The PDK used here is IHP SG13G2 with a modified .lib file: the timing, capacitance and power values were changed, while the .lef, .gds and wire RC files are unchanged. All results below are for the modified .lib, and differ from what the original PDK gives.

File: src/rtl/r_loader_pkg.sv
// Shared types and constants for the front-panel instruction loader:
// FSM state encoding, LED display selects and word geometry.
package r_loader_pkg;

   typedef enum logic [2:0] {
      ST_IDLE    = 3'd0,
      ST_COLLECT = 3'd1,
      ST_WRITE   = 3'd2,
      ST_FULL    = 3'd3,
      ST_RUN     = 3'd4
   } state_t;

   localparam int BYTES_PER_WORD = 4;

   localparam logic [2:0] MUX_ADDR = 3'd0;
   localparam logic [2:0] MUX_STAT = 3'd1;
   localparam logic [2:0] MUX_LW0  = 3'd2;
   localparam logic [2:0] MUX_LW1  = 3'd3;
   localparam logic [2:0] MUX_LW2  = 3'd4;
   localparam logic [2:0] MUX_LW3  = 3'd5;
   localparam logic [2:0] MUX_WCNT = 3'd6;
   localparam logic [2:0] MUX_CSUM = 3'd7;

endpackage

File: src/rtl/r_inst_loader_edge_pulse.sv
// Rising-edge detector for a debounced, synchronized button level:
// one-cycle pulse when the level is high now and was low last cycle.
module edge_pulse (
   input  logic clk,
   input  logic rst,
   input  logic level,
   output logic pulse
);

   logic level_p0;

   always_ff @(posedge clk or negedge rst) begin
      if (!rst) level_p0 <= 1'b0;
      else      level_p0 <= level;
   end

   assign pulse = level & ~level_p0;

endmodule

File: src/rtl/r_inst_loader.sv
// Front-panel instruction loader: builds 32-bit words from switch bytes and
// writes them to instruction memory. Optional checksum: R_LOADER_CHECKSUM_EN.
module r_inst_loader
   import r_loader_pkg::*;
#(
   parameter int ADDR_W = 6,
   parameter int DATA_W = 32
) (
   input  logic              clk,
   input  logic              rst,
   input  logic [7:0]        sw,
   input  logic              btn_next,
   input  logic              btn_done,
   input  logic [2:0]        MUX,
   output logic [7:0]        LED,
   output logic              im_we,
   output logic [ADDR_W-1:0] im_addr,
   output logic [DATA_W-1:0] im_wdata,
   output logic              cpu_hold
);

   localparam logic [ADDR_W-1:0] ADDR_MAX = '1;

   state_t              state, state_nxt;
   logic                next_e, done_e;
   logic [1:0]          byte_cnt;
   logic [DATA_W-1:0]   word;
   logic [DATA_W-1:0]   last_word;
   logic [ADDR_W-1:0]   addr;
   logic [7:0]          word_cnt;
   logic [7:0]          addr8;
   logic [7:0]          led_nxt;
   logic                capture;
   logic                at_max;
`ifdef R_LOADER_CHECKSUM_EN
   logic [7:0]          csum;
`endif

   function automatic logic [7:0] sat_inc8(input logic [7:0] v);
      return (v == 8'hFF) ? v : v + 8'd1;
   endfunction

   function automatic logic [7:0] xor_bytes(input logic [DATA_W-1:0] w);
      logic [7:0] acc;
      acc = 8'h00;
      for (int i = 0; i < BYTES_PER_WORD; i++) acc = acc ^ w[i*8 +: 8];
      return acc;
   endfunction

   edge_pulse u_next (.clk(clk), .rst(rst), .level(btn_next), .pulse(next_e));
   edge_pulse u_done (.clk(clk), .rst(rst), .level(btn_done), .pulse(done_e));

   // A done edge always wins over a simultaneous next edge.
   assign capture = next_e & ~done_e & ((state == ST_IDLE) | (state == ST_COLLECT));
   assign at_max  = (addr == ADDR_MAX);

   always_ff @(posedge clk or negedge rst) begin
      if (!rst) state <= ST_IDLE;
      else      state <= state_nxt;
   end

   always_comb begin
      state_nxt = state;
      case (state)
         ST_IDLE: begin
            if (done_e)      state_nxt = ST_RUN;
            else if (next_e) state_nxt = ST_COLLECT;
         end
         ST_COLLECT: begin
            if (done_e) state_nxt = ST_RUN;
            else if (next_e && byte_cnt == 2'(BYTES_PER_WORD - 1)) state_nxt = ST_WRITE;
         end
         ST_WRITE: begin
            if (done_e)      state_nxt = ST_RUN;
            else if (at_max) state_nxt = ST_FULL;
            else             state_nxt = ST_IDLE;
         end
         ST_FULL: if (done_e) state_nxt = ST_RUN;
         ST_RUN:  if (done_e) state_nxt = ST_IDLE;
         default: state_nxt = ST_IDLE;
      endcase
   end

   always_comb begin
      im_we    = (state == ST_WRITE);
      cpu_hold = (state != ST_RUN);
   end

   always_ff @(posedge clk or negedge rst) begin
      if (!rst) begin
         byte_cnt  <= 2'd0;
         word      <= '0;
         last_word <= '0;
         addr      <= '0;
         word_cnt  <= 8'd0;
`ifdef R_LOADER_CHECKSUM_EN
         csum      <= 8'd0;
`endif
      end else begin
         if (capture) begin
            word[(BYTES_PER_WORD - 1 - int'(byte_cnt))*8 +: 8] <= sw;
            byte_cnt <= byte_cnt + 2'd1;
         end
         if (state == ST_WRITE) begin
            last_word <= word;
            word_cnt  <= sat_inc8(word_cnt);
            byte_cnt  <= 2'd0;
            if (!at_max) addr <= addr + 1'b1;
`ifdef R_LOADER_CHECKSUM_EN
            csum      <= csum ^ xor_bytes(word);
`endif
         end
         if (state == ST_RUN && done_e) begin
            addr     <= '0;
            word_cnt <= 8'd0;
            byte_cnt <= 2'd0;
`ifdef R_LOADER_CHECKSUM_EN
            csum     <= 8'd0;
`endif
         end
      end
   end

   generate
      if (ADDR_W >= 8) begin : g_addr_trunc
         assign addr8 = addr[7:0];
      end else begin : g_addr_ext
         assign addr8 = {{(8 - ADDR_W){1'b0}}, addr};
      end
   endgenerate

   always_comb begin
      led_nxt = 8'h00;
      case (MUX)
         MUX_ADDR: led_nxt = addr8;
         MUX_STAT: led_nxt = {3'(state), 3'b000, byte_cnt};
         MUX_LW0:  led_nxt = last_word[7:0];
         MUX_LW1:  led_nxt = last_word[15:8];
         MUX_LW2:  led_nxt = last_word[23:16];
         MUX_LW3:  led_nxt = last_word[31:24];
         MUX_WCNT: led_nxt = word_cnt;
`ifdef R_LOADER_CHECKSUM_EN
         MUX_CSUM: led_nxt = csum;
`else
         MUX_CSUM: led_nxt = 8'h00;
`endif
         default:  led_nxt = 8'h00;
      endcase
   end

   // LED display is registered, one cycle behind MUX and state.
   always_ff @(posedge clk or negedge rst) begin
      if (!rst) LED <= 8'h00;
      else      LED <= led_nxt;
   end

   assign im_addr  = addr;
   assign im_wdata = word;

endmodule

File: config.mk
export PLATFORM = ihp-sg13g2
export DESIGN_NAME = r_inst_loader
export DESIGN_NICKNAME = d
export VERILOG_FILES = /design/src/rtl/r_loader_pkg.sv /design/src/rtl/r_inst_loader_edge_pulse.sv /design/src/rtl/r_inst_loader.sv
export SDC_FILE = /design/constraint.sdc
export NUM_CORES = 1
export LEC_CHECK = 0
export BUFFER_PORTS_ARGS = -buffer_cell sg13g2_buf_1
export CORE_MARGIN = 24
export CORE_UTILIZATION = 56
export DETAILED_ROUTE_END_ITERATION = 16
export LIB_FILES = /design/modified/sg13g2_stdcell_typ_1p20V_25C.lib
export PLACE_DENSITY = 0.81
export REMOVE_ABC_BUFFERS = 1
export SYNTH_ARGS = -nofsm -noshare
export SYNTH_HDL_FRONTEND = slang
export SYNTH_SLANG_ARGS = --single-unit
File: constraint.sdc
create_clock -name clk -period 2.1 [get_ports clk]
set_clock_uncertainty 0.2 [all_clocks]
set_input_delay 0.105 -clock clk [delete_from_list [all_inputs] [get_ports clk]]
set_output_delay 0.105 -clock clk [all_outputs]
set_load 0.005 [all_outputs]
File: ihp-sg13g2_excerpts/config.mk
# Some lines of ihp-sg13g2/config.mk
# A value set with ?= is a default, which the design's own settings replace.
export DONT_USE_CELLS += \
sg13g2_lgcp_1 \
sg13g2_sighold \
sg13g2_slgcp_1 \
sg13g2_dfrbp_2
export CORE_MARGIN ?= 17.5
export PLACE_DENSITY ?= 0.65
export MIN_ROUTING_LAYER    ?= Metal2
export MAX_ROUTING_LAYER    ?= Metal5
File: ihp-sg13g2_excerpts/tech.lef
# Some lines of ihp-sg13g2/lef/sg13g2_tech.lef
LAYER Metal2
  TYPE ROUTING ;
  DIRECTION VERTICAL ;
  PITCH 0.48 ;
  WIDTH 0.20 ;
END Metal2
LAYER Metal3
  TYPE ROUTING ;
  DIRECTION HORIZONTAL ;
  PITCH 0.42 ;
  WIDTH 0.20 ;
END Metal3
LAYER Metal4
  TYPE ROUTING ;
  DIRECTION VERTICAL ;
  PITCH 0.48 ;
  WIDTH 0.20 ;
END Metal4
LAYER Metal5
  TYPE ROUTING ;
  DIRECTION HORIZONTAL ;
  PITCH 0.42 ;
  WIDTH 0.20 ;
END Metal5
# Some lines of ihp-sg13g2/lef/sg13g2_stdcell.lef
SITE CoreSite
  CLASS CORE ;
  SIZE 0.48 BY 3.78 ;
END CoreSite
File: ihp-sg13g2_excerpts/setRC.tcl
# Some lines of ihp-sg13g2/setRC.tcl
# Resistance in kohm and capacitance in pF, per um of wire. Final timing uses extracted values instead.
set_layer_rc -layer Metal2 -resistance 2.53519E-03 -capacitance 1.69121E-04
set_layer_rc -layer Metal3 -resistance 1.54329E-03 -capacitance 1.82832E-04
set_layer_rc -layer Metal4 -resistance 6.31424E-04 -capacitance 1.66454E-04
set_layer_rc -layer Metal5 -resistance 6.84051E-04 -capacitance 8.57431E-05
set_wire_rc -signal -resistance 2.07259E-03 -capacitance 1.73072E-04
set_wire_rc -clock -resistance 2.48603E-03 -capacitance 1.44812E-04
File: ihp-sg13g2_excerpts/modified/cells.lib
/* modified .lib (not the original values) */
/* An excerpt, not the whole library; the values are the modified ones that the flow read. Cells:
   for some kinds of gate, the type with the most instances after synthesis (run 1). Some cells of
   the worst setup path after layout (run 1) are included. Delay tables are given for some arcs of
   that path, cut to the rows and columns near its slews and loads. Further tables are examples,
   with their first few index points only. Everything else is left out. */
/* /design/modified/sg13g2_stdcell_typ_1p20V_25C.lib (modified) */
library (sg13g2_stdcell_typ_1p20V_25C) {
  delay_model : table_lookup;
  capacitive_load_unit (1,pf);
  leakage_power_unit : "1pW";
  time_unit : "1ns";
  voltage_unit : "1V";
  nom_voltage : 1.2;
  power_lut_template (POWER_7x7ds1) {
    variable_1 : input_transition_time;
    variable_2 : total_output_net_capacitance;
  }
  lu_table_template (TIMING_DELAY_7x7ds1) {
    variable_1 : input_net_transition;
    variable_2 : total_output_net_capacitance;
  }
  power_lut_template (passive_POWER_7x1ds1) {
    variable_1 : input_transition_time;
  }
  cell (sg13g2_a21oi_1) {
    area : 9.072;
    cell_leakage_power : 155.689;
    pin (Y) {
      direction : "output";
      function : "!((A1*A2)+B1)";
      max_capacitance : 0.3;
      timing () {
        related_pin : "A1";
        timing_sense : negative_unate;
        timing_type : combinational;
        cell_rise (TIMING_DELAY_7x7ds1) {
          index_1 ("0.0186, 0.0966, 0.174");
          index_2 ("0.001, 0.0234");
          values ( \
            "0.0511321, 0.194786", \
            "0.0791861, 0.230167", \
            "0.0945429, 0.259913" \
          );
        }
      }
      internal_power () {
        related_pin : "B1";
        rise_power (POWER_7x7ds1) {
          index_1 ("0.0186, 0.0966, 0.174");
          index_2 ("0.001, 0.0234, 0.039");
          values ( \
            "0.00238116, 0.00285625, 0.00281243", \
            "0.00231805, 0.00259201, 0.00264301", \
            "0.00248156, 0.00251073, 0.00257391" \
          );
        }
      }
    }
    pin (A1) {
      direction : "input";
      capacitance : 0.00331531;
    }
    pin (A2) {
      direction : "input";
      capacitance : 0.00335444;
    }
    pin (B1) {
      direction : "input";
      capacitance : 0.00316612;
    }
  }
  cell (sg13g2_and2_1) {
    area : 9.072;
    cell_leakage_power : 132.106;
    pin (X) {
      direction : "output";
      function : "(A*B)";
      max_capacitance : 0.3;
      timing () {
        related_pin : "A";
        timing_sense : positive_unate;
        timing_type : combinational;
        cell_rise (TIMING_DELAY_7x7ds1) {
          index_1 ("0.0186, 0.0966");
          index_2 ("0.001, 0.0234");
          values ( \
            "0.0735902, 0.149941", \
            "0.109321, 0.186752" \
          );
        }
      }
    }
    pin (A) {
      direction : "input";
      capacitance : 0.00236458;
    }
    pin (B) {
      direction : "input";
      capacitance : 0.00235859;
    }
  }
  cell (sg13g2_buf_1) {
    area : 7.2576;
    pin (X) {
      direction : "output";
      function : "A";
      max_capacitance : 0.3;
      timing () {
        related_pin : "A";
        timing_sense : positive_unate;
        timing_type : combinational;
        cell_rise (TIMING_DELAY_7x7ds1) {
          index_1 ("0.0186, 0.0966");
          index_2 ("0.039, 0.0648, 0.108");
          values ( \
            "0.26217, 0.380851, 0.579099", \
            "0.318244, 0.436738, 0.63529" \
          );
        }
      }
    }
    pin (A) {
      direction : "input";
      capacitance : 0.00239919;
    }
  }
  cell (sg13g2_buf_8) {
    area : 23.5872;
    cell_leakage_power : 1059.82;
    pin (X) {
      direction : "output";
      function : "A";
      max_capacitance : 2.4;
    }
    pin (A) {
      direction : "input";
      capacitance : 0.00907973;
    }
  }
  cell (sg13g2_dfrbpq_1) {
    area : 48.9888;
    cell_leakage_power : 495.201;
    pin (Q) {
      direction : "output";
      function : "IQ";
      max_capacitance : 0.3;
      timing () {
        related_pin : "CLK";
        timing_sense : non_unate;
        timing_type : rising_edge;
        cell_rise (TIMING_DELAY_7x7ds1) {
          index_1 ("0.0186, 0.0966, 0.174");
          index_2 ("0.001, 0.0234");
          values ( \
            "0.151623, 0.214909", \
            "0.188067, 0.251911", \
            "0.212965, 0.276693" \
          );
        }
      }
    }
    pin (CLK) {
      direction : "input";
      capacitance : 0.00254811;
      internal_power () {
        rise_power (passive_POWER_7x1ds1) {
          index_1 ("0.0186, 0.0966, 0.174");
          values ( \
            "0.0157969, 0.0152445, 0.0152823" \
          );
        }
      }
    }
    pin (D) {
      direction : "input";
      capacitance : 0.00130605;
    }
    pin (RESET_B) {
      direction : "input";
      capacitance : 0.00467973;
    }
    ff (IQ,IQN) {
      clear : "RESET_B'";
      clocked_on : "CLK";
      next_state : "D";
    }
  }
  cell (sg13g2_dlygate4sd3_1) {
    area : 16.3296;
    pin (X) {
      direction : "output";
      function : "A";
      max_capacitance : 0.3;
      timing () {
        related_pin : "A";
        timing_sense : positive_unate;
        timing_type : combinational;
        cell_rise (TIMING_DELAY_7x7ds1) {
          index_1 ("0.0186, 0.0966");
          index_2 ("0.001, 0.0234, 0.039");
          values ( \
            "0.569334, 0.697876, 0.771867", \
            "0.636354, 0.764958, 0.838815" \
          );
        }
      }
    }
    pin (A) {
      direction : "input";
      capacitance : 0.00159186;
    }
  }
  cell (sg13g2_inv_1) {
    area : 5.4432;
    cell_leakage_power : 97.655;
    pin (Y) {
      direction : "output";
      function : "!(A)";
      max_capacitance : 0.3;
      timing () {
        related_pin : "A";
        timing_sense : negative_unate;
        timing_type : combinational;
        cell_rise (TIMING_DELAY_7x7ds1) {
          index_1 ("0.0186, 0.0966, 0.174");
          index_2 ("0.001, 0.0234");
          values ( \
            "0.0220042, 0.0908397", \
            "0.0426217, 0.136296", \
            "0.0529215, 0.172302" \
          );
        }
      }
    }
    pin (A) {
      direction : "input";
      capacitance : 0.00246601;
    }
  }
  cell (sg13g2_mux2_1) {
    area : 18.144;
    cell_leakage_power : 288.217;
    pin (X) {
      direction : "output";
      function : "(!S*A0)+(S*A1)";
      max_capacitance : 0.3;
      timing () {
        related_pin : "A0";
        timing_sense : positive_unate;
        timing_type : combinational;
        cell_rise (TIMING_DELAY_7x7ds1) {
          index_1 ("0.0186, 0.0966, 0.174");
          index_2 ("0.001, 0.0234, 0.039");
          values ( \
            "0.101869, 0.192928, 0.250164", \
            "0.147661, 0.239148, 0.296509", \
            "0.178822, 0.271461, 0.329006" \
          );
        }
      }
      internal_power () {
        related_pin : "S";
        rise_power (POWER_7x7ds1) {
          index_1 ("0.0186, 0.0966, 0.174");
          index_2 ("0.001, 0.0234, 0.039");
          values ( \
            "0.0142505, 0.0148481, 0.0148912", \
            "0.0141071, 0.0146744, 0.0147661", \
            "0.0140581, 0.0145142, 0.0146109" \
          );
        }
      }
    }
    pin (A0) {
      direction : "input";
      capacitance : 0.00219663;
    }
    pin (A1) {
      direction : "input";
      capacitance : 0.00227884;
    }
    pin (S) {
      direction : "input";
      capacitance : 0.00398974;
    }
  }
  cell (sg13g2_nand3_1) {
    area : 9.072;
    cell_leakage_power : 102.878;
    pin (Y) {
      direction : "output";
      function : "!(A*B*C)";
      max_capacitance : 0.3;
      timing () {
        related_pin : "B";
        timing_sense : negative_unate;
        timing_type : combinational;
        cell_fall (TIMING_DELAY_7x7ds1) {
          index_1 ("0.0186, 0.0966, 0.174");
          index_2 ("0.001, 0.0234");
          values ( \
            "0.0794391, 0.281078", \
            "0.118158, 0.332367", \
            "0.143691, 0.37937" \
          );
        }
      }
    }
    pin (A) {
      direction : "input";
      capacitance : 0.00282217;
    }
    pin (B) {
      direction : "input";
      capacitance : 0.0029493;
    }
    pin (C) {
      direction : "input";
      capacitance : 0.00291959;
    }
  }
  cell (sg13g2_nor2_1) {
    area : 7.2576;
    cell_leakage_power : 103.654;
    pin (Y) {
      direction : "output";
      function : "!(A+B)";
      max_capacitance : 0.3;
      timing () {
        related_pin : "A";
        timing_sense : negative_unate;
        timing_type : combinational;
        cell_rise (TIMING_DELAY_7x7ds1) {
          index_1 ("0.0186, 0.0966");
          index_2 ("0.001, 0.0234");
          values ( \
            "0.0578881, 0.238625", \
            "0.0905426, 0.281575" \
          );
        }
      }
    }
    pin (A) {
      direction : "input";
      capacitance : 0.00252376;
    }
    pin (B) {
      direction : "input";
      capacitance : 0.00242282;
    }
  }
  cell (sg13g2_o21ai_1) {
    area : 9.072;
    cell_leakage_power : 216.554;
    pin (Y) {
      direction : "output";
      function : "!((A1+A2)*B1)";
      max_capacitance : 0.3;
      timing () {
        related_pin : "A2";
        timing_sense : negative_unate;
        timing_type : combinational;
        cell_fall (TIMING_DELAY_7x7ds1) {
          index_1 ("0.0186, 0.0966, 0.174");
          index_2 ("0.001, 0.0234, 0.039");
          values ( \
            "0.0424682, 0.144367, 0.213689", \
            "0.0675708, 0.18224, 0.252458", \
            "0.081293, 0.213464, 0.28701" \
          );
        }
      }
    }
    pin (A1) {
      direction : "input";
      capacitance : 0.00256238;
    }
    pin (A2) {
      direction : "input";
      capacitance : 0.00253886;
    }
    pin (B1) {
      direction : "input";
      capacitance : 0.00243932;
    }
  }
  cell (sg13g2_or2_1) {
    area : 9.072;
    cell_leakage_power : 120.64;
    pin (X) {
      direction : "output";
      function : "(A+B)";
      max_capacitance : 0.3;
      timing () {
        related_pin : "A";
        timing_sense : positive_unate;
        timing_type : combinational;
        cell_rise (TIMING_DELAY_7x7ds1) {
          index_1 ("0.0186, 0.0966");
          index_2 ("0.001, 0.0234, 0.039");
          values ( \
            "0.065949, 0.143139, 0.193956", \
            "0.109431, 0.187233, 0.238111" \
          );
        }
      }
    }
    pin (A) {
      direction : "input";
      capacitance : 0.00266625;
    }
    pin (B) {
      direction : "input";
      capacitance : 0.00248089;
    }
  }
  cell (sg13g2_xnor2_1) {
    area : 14.5152;
    cell_leakage_power : 223.982;
    pin (Y) {
      direction : "output";
      function : "!(A^B)";
      max_capacitance : 0.3;
      timing () {
        related_pin : "A";
        timing_sense : non_unate;
        timing_type : combinational;
        cell_rise (TIMING_DELAY_7x7ds1) {
          index_1 ("0.0186, 0.0966, 0.174");
          index_2 ("0.001, 0.0234, 0.039");
          values ( \
            "0.0783304, 0.268438, 0.39794", \
            "0.11799, 0.31476, 0.444786", \
            "0.142628, 0.354768, 0.485918" \
          );
        }
      }
    }
    pin (A) {
      direction : "input";
      capacitance : 0.00404769;
    }
    pin (B) {
      direction : "input";
      capacitance : 0.00366358;
    }
  }
}
(results with the modified .lib)
Word level (Yosys, flattened, before mapping)
Cells that the tools add are included.
Word-level totals
  flip-flop bits (word level): 93
  bits of input ports: 15
  output and inout port bits: 48
  logic and storage cells: 74
Operators by class
  $add $sub $neg: 5
  equality and inequality tests: 21
  shifts and indexed selects: 2
  multiplexer cells: 20
  bitwise operators: 8
  reduce and logical (&&, ||, !) cells: 9
Operators by type and width (count)
  one-hot mux 8 bit (8 select lines): 1
  negation 6 -> 33 bit: 1
  variable shift 8 x 33 -> 32 bit, first input constant: 1
  variable part select 8 x 33 -> 32 bit: 1
  bitwise mux 32 bit: 1
  two-way mux 8 bit: 3
  two-way mux 3 bit: 7
  two-way mux 6 bit: 3
  == test 3 bit, second input constant: 5
  one-hot mux 3 bit (5 select lines): 1
  == test 3 x 2 -> 1 bit, second input constant: 4
  adder 8 x 1 -> 8 bit, second input constant: 1
  == test 8 bit, second input constant: 1
  two-way mux 2 bit: 4
  adder 6 x 1 -> 6 bit, second input constant: 1
  == test 3 x 1 -> 1 bit, second input constant: 2
  == test 6 bit, second input constant: 1
  zero test 3 bit: 2
  != test 3 bit, second input constant: 2
  AND 1 bit: 4
  != test 2 x 1 -> 1 bit, second input constant: 2
  != test 2 bit, second input constant: 2
  AND reduction 2 bit: 2
  AND reduction 4 bit: 1
  other kinds (9): 12

Logic depth before layout (Yosys ltp)
Gate-level depths: netlist (run 1).
  depth after elaboration: 8
  mapped depth: 7
  mapped depth without buffers: 5

Modules after synthesis
A second synthesis (run 1) with hierarchy kept.
Second synthesis, totals
  cell total of the unflattened synthesis: 321
  area total of the unflattened synthesis: 7596.5 um2
Modules (own cells, without submodules)
  r_inst_loader: times used 1, cells each 317, area an instance 7473.1 um2, seq. area each 4458.0 um2
  edge_pulse: times used 2, cells each 2, area an instance 61.7 um2, seq. area each 49.0 um2

Worst setup path before layout (run 1)
No wires, ideal clock.
  path type: flip-flop to flip-flop
  from: register u_next.level_p0
  to: register word[16], in the netlist im_wdata[16]
  library setup time: 121 ps
  arrival: 1203 ps
  data required time: 1779 ps
  setup slack: 576 ps
  stages on the path, launching flop included: 6
  buffers on the path: 1
  clock period less this slack: 1524 ps
  cell sequence: dfrbpq_1 > nand2b_2 > nor4_2 > nor2b_2 > buf_8 > mux2_1
Between the ends
  word-level cells in the longest chain between the ends: 4
Ends and longest elaborated chain
  start, declared: RTL line r_inst_loader_edge_pulse.sv:10  | logic level_p0;
  start signal, assigned: RTL line r_inst_loader_edge_pulse.sv:14  | else level_p0 <= level;
  inverter 1 bit: RTL line r_inst_loader_edge_pulse.sv:17  | assign pulse = level & ~level_p0;
  AND 1 bit: RTL line r_inst_loader_edge_pulse.sv:17
  AND 1 bit (2 in a row): RTL line r_inst_loader.sv:54  | assign capture = next_e & ~done_e & ((state == ST_IDLE) | (state == ST_COLLECT));
  end signal, assigned by index: RTL line r_inst_loader.sv:101  | word[(BYTES_PER_WORD - 1 - int'(byte_cnt))*8 +: 8] <= sw;
  end, declared: RTL line r_inst_loader.sv:27  | logic [DATA_W-1:0] word;
Every way passes these cells.
A chain may end at the register's enable or synchronous reset.

Worst setup path after layout (run 1)
  from: input MUX[1]
  to: register LED[3]
Between the ends
  word-level cells in the longest chain between the ends: 2
  elaborated cells on any way between the ends: 9
  those cells by class: eq/ne (7); mux (1); reduce/logical (1)
Ends and longest elaborated chain
  start, declared: RTL line r_inst_loader.sv:14  | input logic [2:0] MUX,
  == test 3 bit, or another cell as far along: RTL line r_inst_loader.sv:134  | case (MUX)
  one-hot mux 8 bit (8 select lines) *: RTL line r_inst_loader.sv:134
  via led_nxt[3]: RTL line r_inst_loader.sv:32  | logic [7:0] led_nxt;
  end signal, assigned: RTL line r_inst_loader.sv:154  | else LED <= led_nxt;
  end, declared: RTL line r_inst_loader.sv:15  | output logic [7:0] LED,
Mark *: on every way through the listed nets, which the timed path passes. The rest lies on a longest branch.

The excerpt's cells in the synthesized netlist (run 1)
Instances and area
  dfrbpq_1: count 93, area of all instances 4556.0 um2
  mux2_1: count 74, area of all instances 1342.7 um2
  a21oi_1: count 18, area of all instances 163.3 um2
  nor2_1: count 13, area of all instances 94.3 um2
  nand3_1: count 9, area of all instances 81.6 um2
  o21ai_1: count 8, area of all instances 72.6 um2
  inv_1: count 7, area of all instances 38.1 um2
  buf_8: count 5, area of all instances 117.9 um2
  and2_1: count 5, area of all instances 45.4 um2
  buf_1: count 5, area of all instances 36.3 um2
  xnor2_1: count 2, area of all instances 29.0 um2
  or2_1: count 2, area of all instances 18.1 um2
  other types (20): count 67, area of all instances 892.4 um2
  total: count 308, area of all instances 7487.7 um2

Slew, load and delay along the final worst setup path (run 1)
With extracted wires. A load is pins plus wire; the timer also models wire resistance, so a delay can differ from the table's value at that load.
Launch
  path type: input port to flip-flop
  input arrival: 0.1050 ns
Arcs
  dlygate4sd3_1: timing arc A->X, edge in and out rise->rise, wire delay to the input 0.0000 ns, input slew 0.0001 ns, fanout 1, load 0.0060 pF, arc delay 0.5823 ns
  buf_1: timing arc A->X, edge in and out rise->rise, wire delay to the input 0.0001 ns, input slew 0.0744 ns, fanout 7, load 0.0400 pF, arc delay 0.3065 ns
  buf_4: timing arc A->X, edge in and out rise->rise, wire delay to the input 0.0008 ns, input slew 0.2775 ns, fanout 6, load 0.0478 pF, arc delay 0.3512 ns
  nand3_1: timing arc B->Y, edge in and out rise->fall, wire delay to the input 0.0006 ns, input slew 0.1163 ns, fanout 1, load 0.0035 pF, arc delay 0.1489 ns
  o21ai_1: timing arc B1->Y, edge in and out fall->rise, wire delay to the input 0.0000 ns, input slew 0.1043 ns, fanout 1, load 0.0024 pF, arc delay 0.0623 ns
  dlygate4sd3_1: timing arc A->X, edge in and out rise->rise, wire delay to the input 0.0000 ns, input slew 0.0817 ns, fanout 1, load 0.0046 pF, arc delay 0.6444 ns
  o21ai_1: timing arc A2->Y, edge in and out rise->fall, wire delay to the input 0.0000 ns, input slew 0.0663 ns, fanout 1, load 0.0043 pF, arc delay 0.0740 ns
  o21ai_1: timing arc B1->Y, edge in and out fall->rise, wire delay to the input 0.0000 ns, input slew 0.0690 ns, fanout 1, load 0.0035 pF, arc delay 0.0557 ns
At the end point
  arrival: 2.3318 ns
  data required time: 2.3869 ns
  setup slack: 0.0551 ns

(results with the modified .lib)
==> results.cfg, run 1 <==
[sta]
finalMaxSlewViolations = 0
maxSlewHeadroom = 0.818
period_needed_ps = 2040
setup_tns_ps = 0
drv_fanout = 1
max_freq_mhz = 489
worst_slew_pin_slew_ps = 456
rsz0062_at_grt = false
post-route-period-util = 0.974
setup-violations-final = 0
hold_viol = 0

[global_route]
grt_max_degree = 17
grt_pass1_vias = 2917
grtUsagemetal4 = 0
grt_util_metal3 = 0.112
grt_first_pass_wirelength_mm = 21.1
antenna_found_initial = 0
metal2_usage = 0.183
gr-total-overflow = 0
grt-busiest-layer = Metal2
grt.total_usage = 0.0719

[route]
vias_per_cell = 6.60
ant_nets = 0
wl_metal2_mm = 7.12
first_iter_violations = 128
wl_per_cell_um = 32.2
dr.pass1.iters = 4
dr_total_vias = 2824
wl_metal3_mm = 6.26
wl_metal4_um = 395
drc = 0
drt-total-wl_mm = 13.8

[finish]
seq_area_mm2 = 0.00456
syn_to_final_growth_pct = 16.9
finalNetCount = 442
drive_above_1_share = 0.0958
diodes = 0
fill_cells = 516
multi_input_area_mm2 = 0.00270

[synthesis]
yosys_warnings = 1
netlist_instances = 308
synthFlopType = dfrbpq_1
ys_types = 32
ys_seq_area_frac = 0.608
syn_area_per_cell_um2 = 24.3
syn_area_mm2 = 0.00749
ys_ff_latch = 93

[die]
core-area_mm2 = 0.0126
die_width_um = 164
die_h_um = 164
start_util = 0.593
well_tap_count = 0
io-pin-count = 63
dieArea_mm2 = 0.0268
rows = 29

[power_and_ir_drop]
clkPwrFrac = 0.204
p_seq_frac = 0.668
power_density_mw_per_mm2 = 770
swShare = 0.134
p_sw_mw = 0.903
p_leak_nw = 534
power_frac_comb = 0.128
vdd_ir_drop_max_mv = 11.1
power_mw = 6.74
p_int_mw = 5.84

[worst_setup_path]
cpMostUsedCell = o21ai_1
critical-path-top-delay-family = buffers and inverters
cpMaxStageDelayCell = dlygate4sd3_1
critPathBufInv = 4
start_kind = input port
r2r_cells = 5
required_ps = 2390
reg2reg_setup_slack_ps = 260
crit_arrival_ps = 2330
r2r-end = im_wdata[10]
end_kind = register
cpPeakStageDelay_ps = 640
crit_chain = dlygate4sd3_1, buf_1, buf_4, nand3_1, o21ai_1, dlygate4sd3_1, o21ai_1, o21ai_1
crit_path_max_fanout = 7
path_class = input port to register
r2r-start = u_next.level_p0

[status]
violations = max-fanout violations
outcome = complete, but fails checks

[worst_hold_path]
min_path_cells = 2
hold_path.class = input port to register
holdCritStartpoint = btn_done
whs_endpoint = u_done.level_p0

[cts]
tritoncts = built
cts_max_level = 4
cts.path.max_buffers = 2
numCtsBuffers = 17
cts.sinks = 93
ctsRootBufferMaster = buf_4
clk_pin_slew_ps = 70
clk_latency_ps = 610

[flow_run]
drv_cap = 0

[place]
numPortBuffers = 62
place_hpwl_mm = 10.3
place_congestion = 0.535
==> final cells by class <==
cell class | count | area share
multi-input combinational | 193 | 0.308
timing repair buffer | 114 | 0.118
clock buffer | 20 | 0.0479
inverter | 8 | 0.00559
sequential | 93 | 0.521
==> flip-flops by register name (all words and copies together) (netlist names) <==
| signal | cells |
|---|---|
| im_wdata | 32 |
| last_word | 32 |
| LED | 8 |
| word_cnt | 8 |
| im_addr | 6 |
| state | 3 |
| byte_cnt | 2 |
| u_done.level_p0 | 1 |
| u_next.level_p0 | 1 |
==> cell usage after synthesis (2+ instances only) <==
library cell	n	area share
mux2_1	74	0.18
a221oi_1	7	0.014
or2_1	2	0.0024
and3_1	3	0.0051
nor2b_2	2	0.0034
nand2_2	2	0.0029
buf_2	3	0.0036
inv_1	7	0.0051
xnor2_1	2	0.0039
a21oi_1	18	0.022
dfrbpq_1	93	0.61
nand2b_1	7	0.0085
o21ai_1	8	0.0097
nand3_1	9	0.011
nor4_2	3	0.0087
buf_8	5	0.016
a22oi_1	8	0.012
nor3_1	10	0.012
and4_1	3	0.0058
nand4_1	2	0.0029
and2_1	5	0.0061
nor2_1	13	0.013
buf_1	5	0.0048
nand3b_1	6	0.010
mux4_1	4	0.020
==> layout by cell type (no fill, tap or decap) <==
master          n
dfrbpq_1       92
buf_1          91
mux2_1         74
buf_8          19
a21oi_1        18
dlygate4sd3_1  16
nor2_1         12
nor3_1         10
nand3_1         9
a22oi_1         8
o21ai_1         8
inv_1           7
a221oi_1        7
nand2b_1        6
nand3b_1        6
buf_2           6
and2_1          5
mux4_1          4
and4_1          3
and3_1          3
nor4_2          3
nor2_2          2
nand2b_2        2
or2_1           2
nand4_1         2
nor2b_2         2
xnor2_1         2
nand2_2         2
buf_4           2
nor2b_1         1
inv_4           1
or2_2           1
nand2_1         1
dfrbpq_2        1
==> worst max path at each step <==
| stage | slack (ps) | to | startpoint | depth (start not counted) |
|---|---|---|---|---|
| 6_report | 60 | LED[3] | MUX[1] | 8 |
| 3_3_place_gp | 220 | im_wdata[9] | btn_done | 6 |
| 3_5_place_dp | 250 | im_wdata[10] | btn_done | 6 |
| 2_1_floorplan | 450 | im_wdata[10] | u_next.level_p0 | 4 |
| 4_1_cts | 5 | im_we | state[1] | 5 |
| 5_1_grt | 6 | LED[3] | MUX[1] | 8 |
==> power groups by stage <==
stage,clock network (mW),registers (mW),logic (mW)
2_1_floorplan,0,4.51,0.464
3_3_place_gp,0,4.56,0.835
3_5_place_dp,0,4.58,0.848
4_1_cts,1.39,4.51,0.883
5_1_grt,1.45,4.55,0.946
6_report,1.37,4.50,0.866
==> logic make-up after synthesis <==
family | Yosys count | share of synthesized area
simple gates | 72 | 0.0986
compound gates | 41 | 0.0567
flops | 93 | 0.608
mux | 78 | 0.200
buf+inv | 22 | 0.0327
xor+xnor | 2 | 0.00388
==> per-layer routing <==
layer,up-vias,part of all wire
Metal5,-,0
Metal4,0,0.029
Metal3,61,0.45
Metal2,1324,0.52
Metal1,1439,-
==> stage by stage <==
step	hold WS (ps)	setup WS (ps)	util	cell area, um2	cells
after floorplan	-63.7	445	-	7290	294
after CTS	50.0	4.65	0.691	8720	428
after detailed placement	64.4	249	0.636	8030	391
after global placement	53.1	222	0.636	8030	391
after global routing	51.2	6.01	0.693	8760	428
final	68.6	55.1	0.693	8760	428
==> what timing repair did <==
item,4_1_cts,5_1_grt
setup buffers,1,0
hold buffers,16,0
gates resized for setup,1,7
hold endpoints to repair,59,0
endpoints found under the setup margin,1,3
pin swaps,1,0
(Power assumes the default switching activity.)
==> run 2: changes to the inputs <==
--- a/config.mk
+++ b/config.mk
@@ -12,6 +12,7 @@
 export LIB_FILES = /design/modified/sg13g2_stdcell_typ_1p20V_25C.lib
 export PLACE_DENSITY = 0.81
 export REMOVE_ABC_BUFFERS = 1
+export SETUP_SLACK_MARGIN = 0.3
 export SYNTH_ARGS = -nofsm -noshare
 export SYNTH_HDL_FRONTEND = slang
 export SYNTH_SLANG_ARGS = --single-unit
(results with the modified .lib)
==> run 2 against run 1 <==
  * The flow still finishes with violations (max-fanout violations)
  * Register-to-register slack improved by 30 ps
  * Global-route usage rose by 0.24 points
  * Cell area is 3.6% higher
  * Critical path type is now register to register
  * Critical endpoint is now im_wdata[18]
==> results.cfg, run 2 (synthesis gave the netlist of run 1 again) <==
[worst_setup_path]
required_ps = 2400
path_class = register to register
startpoint = u_next.level_p0
r2r_cells = 6
critPathCapture = im_wdata[18]
crit_arrival_ps = 2110
start_kind = register
r2r-end = im_wdata[18]
reg2reg_setup_slack_ps = 290
end_kind = register
r2r-start = u_next.level_p0
crit_path_max_fanout = 8

[global_route]
grt_max_degree = 17
gr-total-overflow = 0
grt_first_pass_wirelength_mm = 21.7
antenna_found_initial = 0
grt.total_usage = 0.0743
grt_pass1_vias = 2946

[die]
core-area_mm2 = 0.0126
io-pin-count = 63
die_width_um = 164
well_tap_count = 0
rows = 29
start_util = 0.593
dieArea_mm2 = 0.0268
die_h_um = 164

[route]
vias_per_cell = 6.62
dr.pass1.iters = 4
ant_nets = 0
dr_total_vias = 2977
wl_per_cell_um = 32.4
drc = 0
first_iter_violations = 197
drt-total-wl_mm = 14.6

[cts]
clk_pin_slew_ps = 70
tritoncts = built
cts.sinks = 93
ctsRootBufferMaster = buf_4
clk_latency_ps = 620
cts.path.max_buffers = 2
numCtsBuffers = 17
cts_max_level = 4

[place]
numPortBuffers = 62
place_hpwl_mm = 10.3
place_congestion = 0.535

[sta]
worst_slew_pin_slew_ps = 439
drv_fanout = 1
rsz0062_at_grt = true
post-route-period-util = 0.863
max_freq_mhz = 552
finalMaxSlewViolations = 0
maxSlewHeadroom = 0.825
hold_viol = 0
setup_tns_ps = 0
setup-violations-final = 0
period_needed_ps = 1810

[status]
outcome = complete, but fails checks
violations = max-fanout violations

[power_and_ir_drop]
power_density_mw_per_mm2 = 750
vdd_ir_drop_max_mv = 11.1
p_leak_nw = 506
power_mw = 6.80

[finish]
drive_above_1_share = 0.136
finalNetCount = 464
syn_to_final_growth_pct = 21.2
final_cell_mix = buf_1, dfrbpq_1, mux2_1
fin_util = 0.719
diodes = 0
final_common_cell = buf_1

[flow_run]
drv_cap = 0

[worst_hold_path]
hold_path.class = input port to register
## run 2: how the worst min path moves through the flow
stage	startpoint	to	slack, ps	cells past startpoint
floorplan	btn_done	u_done.level_p0	-60	0
CTS	MUX[1]	LED[2]	40	5
global route	btn_done	u_done.level_p0	30	2
finish	MUX[1]	LED[2]	60	5
global placement	btn_done	u_done.level_p0	50	1
detailed placement	btn_done	u_done.level_p0	60	1
## run 2: layer usage
layer	part of all wire	routed length, um	vias up	track usage
Metal1	-	-	1486	-
Metal2	0.52	7630	1398	0.193
Metal3	0.44	6450	93	0.113
Metal4	0.034	496	0	0
Metal5	0	0	-	0
## run 2: cell type report
class | instances | area [um2]
flip-flops and latches | 93 | 4570
fillers | 489 | 3550
multi-input cells | 193 | 2710
repair buffers | 136 | 1330
clock buffers | 20 | 419
inverters | 8 | 49.0
## run 2: repair_timing
| item | in CTS | in global routing |
|---|---|---|
| hold buffers | 20 | 0 |
| endpoints found under the setup margin | 10 | 56 |
| gates resized for setup | 11 | 19 |
| hold endpoints to repair | 59 | 0 |
| setup buffers | 9 | 10 |
| pin swaps | 2 | 7 |
## run 2: critical path, cell delays in order, from the launching register on
cell and delay, ps:
dfrbpq_1 170, nand2b_2 170, buf_1 190, nor4_2 250
nor2b_2 280, buf_8 210, mux2_1 230
## run 2: power breakdown
group / total (mW) / switching (mW) / internal (mW)
combinational: 0.920 / 0.282 / 0.638
sequential: 4.51 / 0.227 / 4.28
clock: 1.37 / 0.409 / 0.962
## run 2: metrics by stage
stage	cells	setup slack (ps)	hold WS [ps]	instance area, um2
after floorplan	294	445	-63.7	7290
after global placement	391	222	53.1	8030
after detailed placement	391	249	64.4	8030
after CTS	440	254	42.8	8880
after global routing	450	175	27.3	9070
final	450	288	63.2	9070
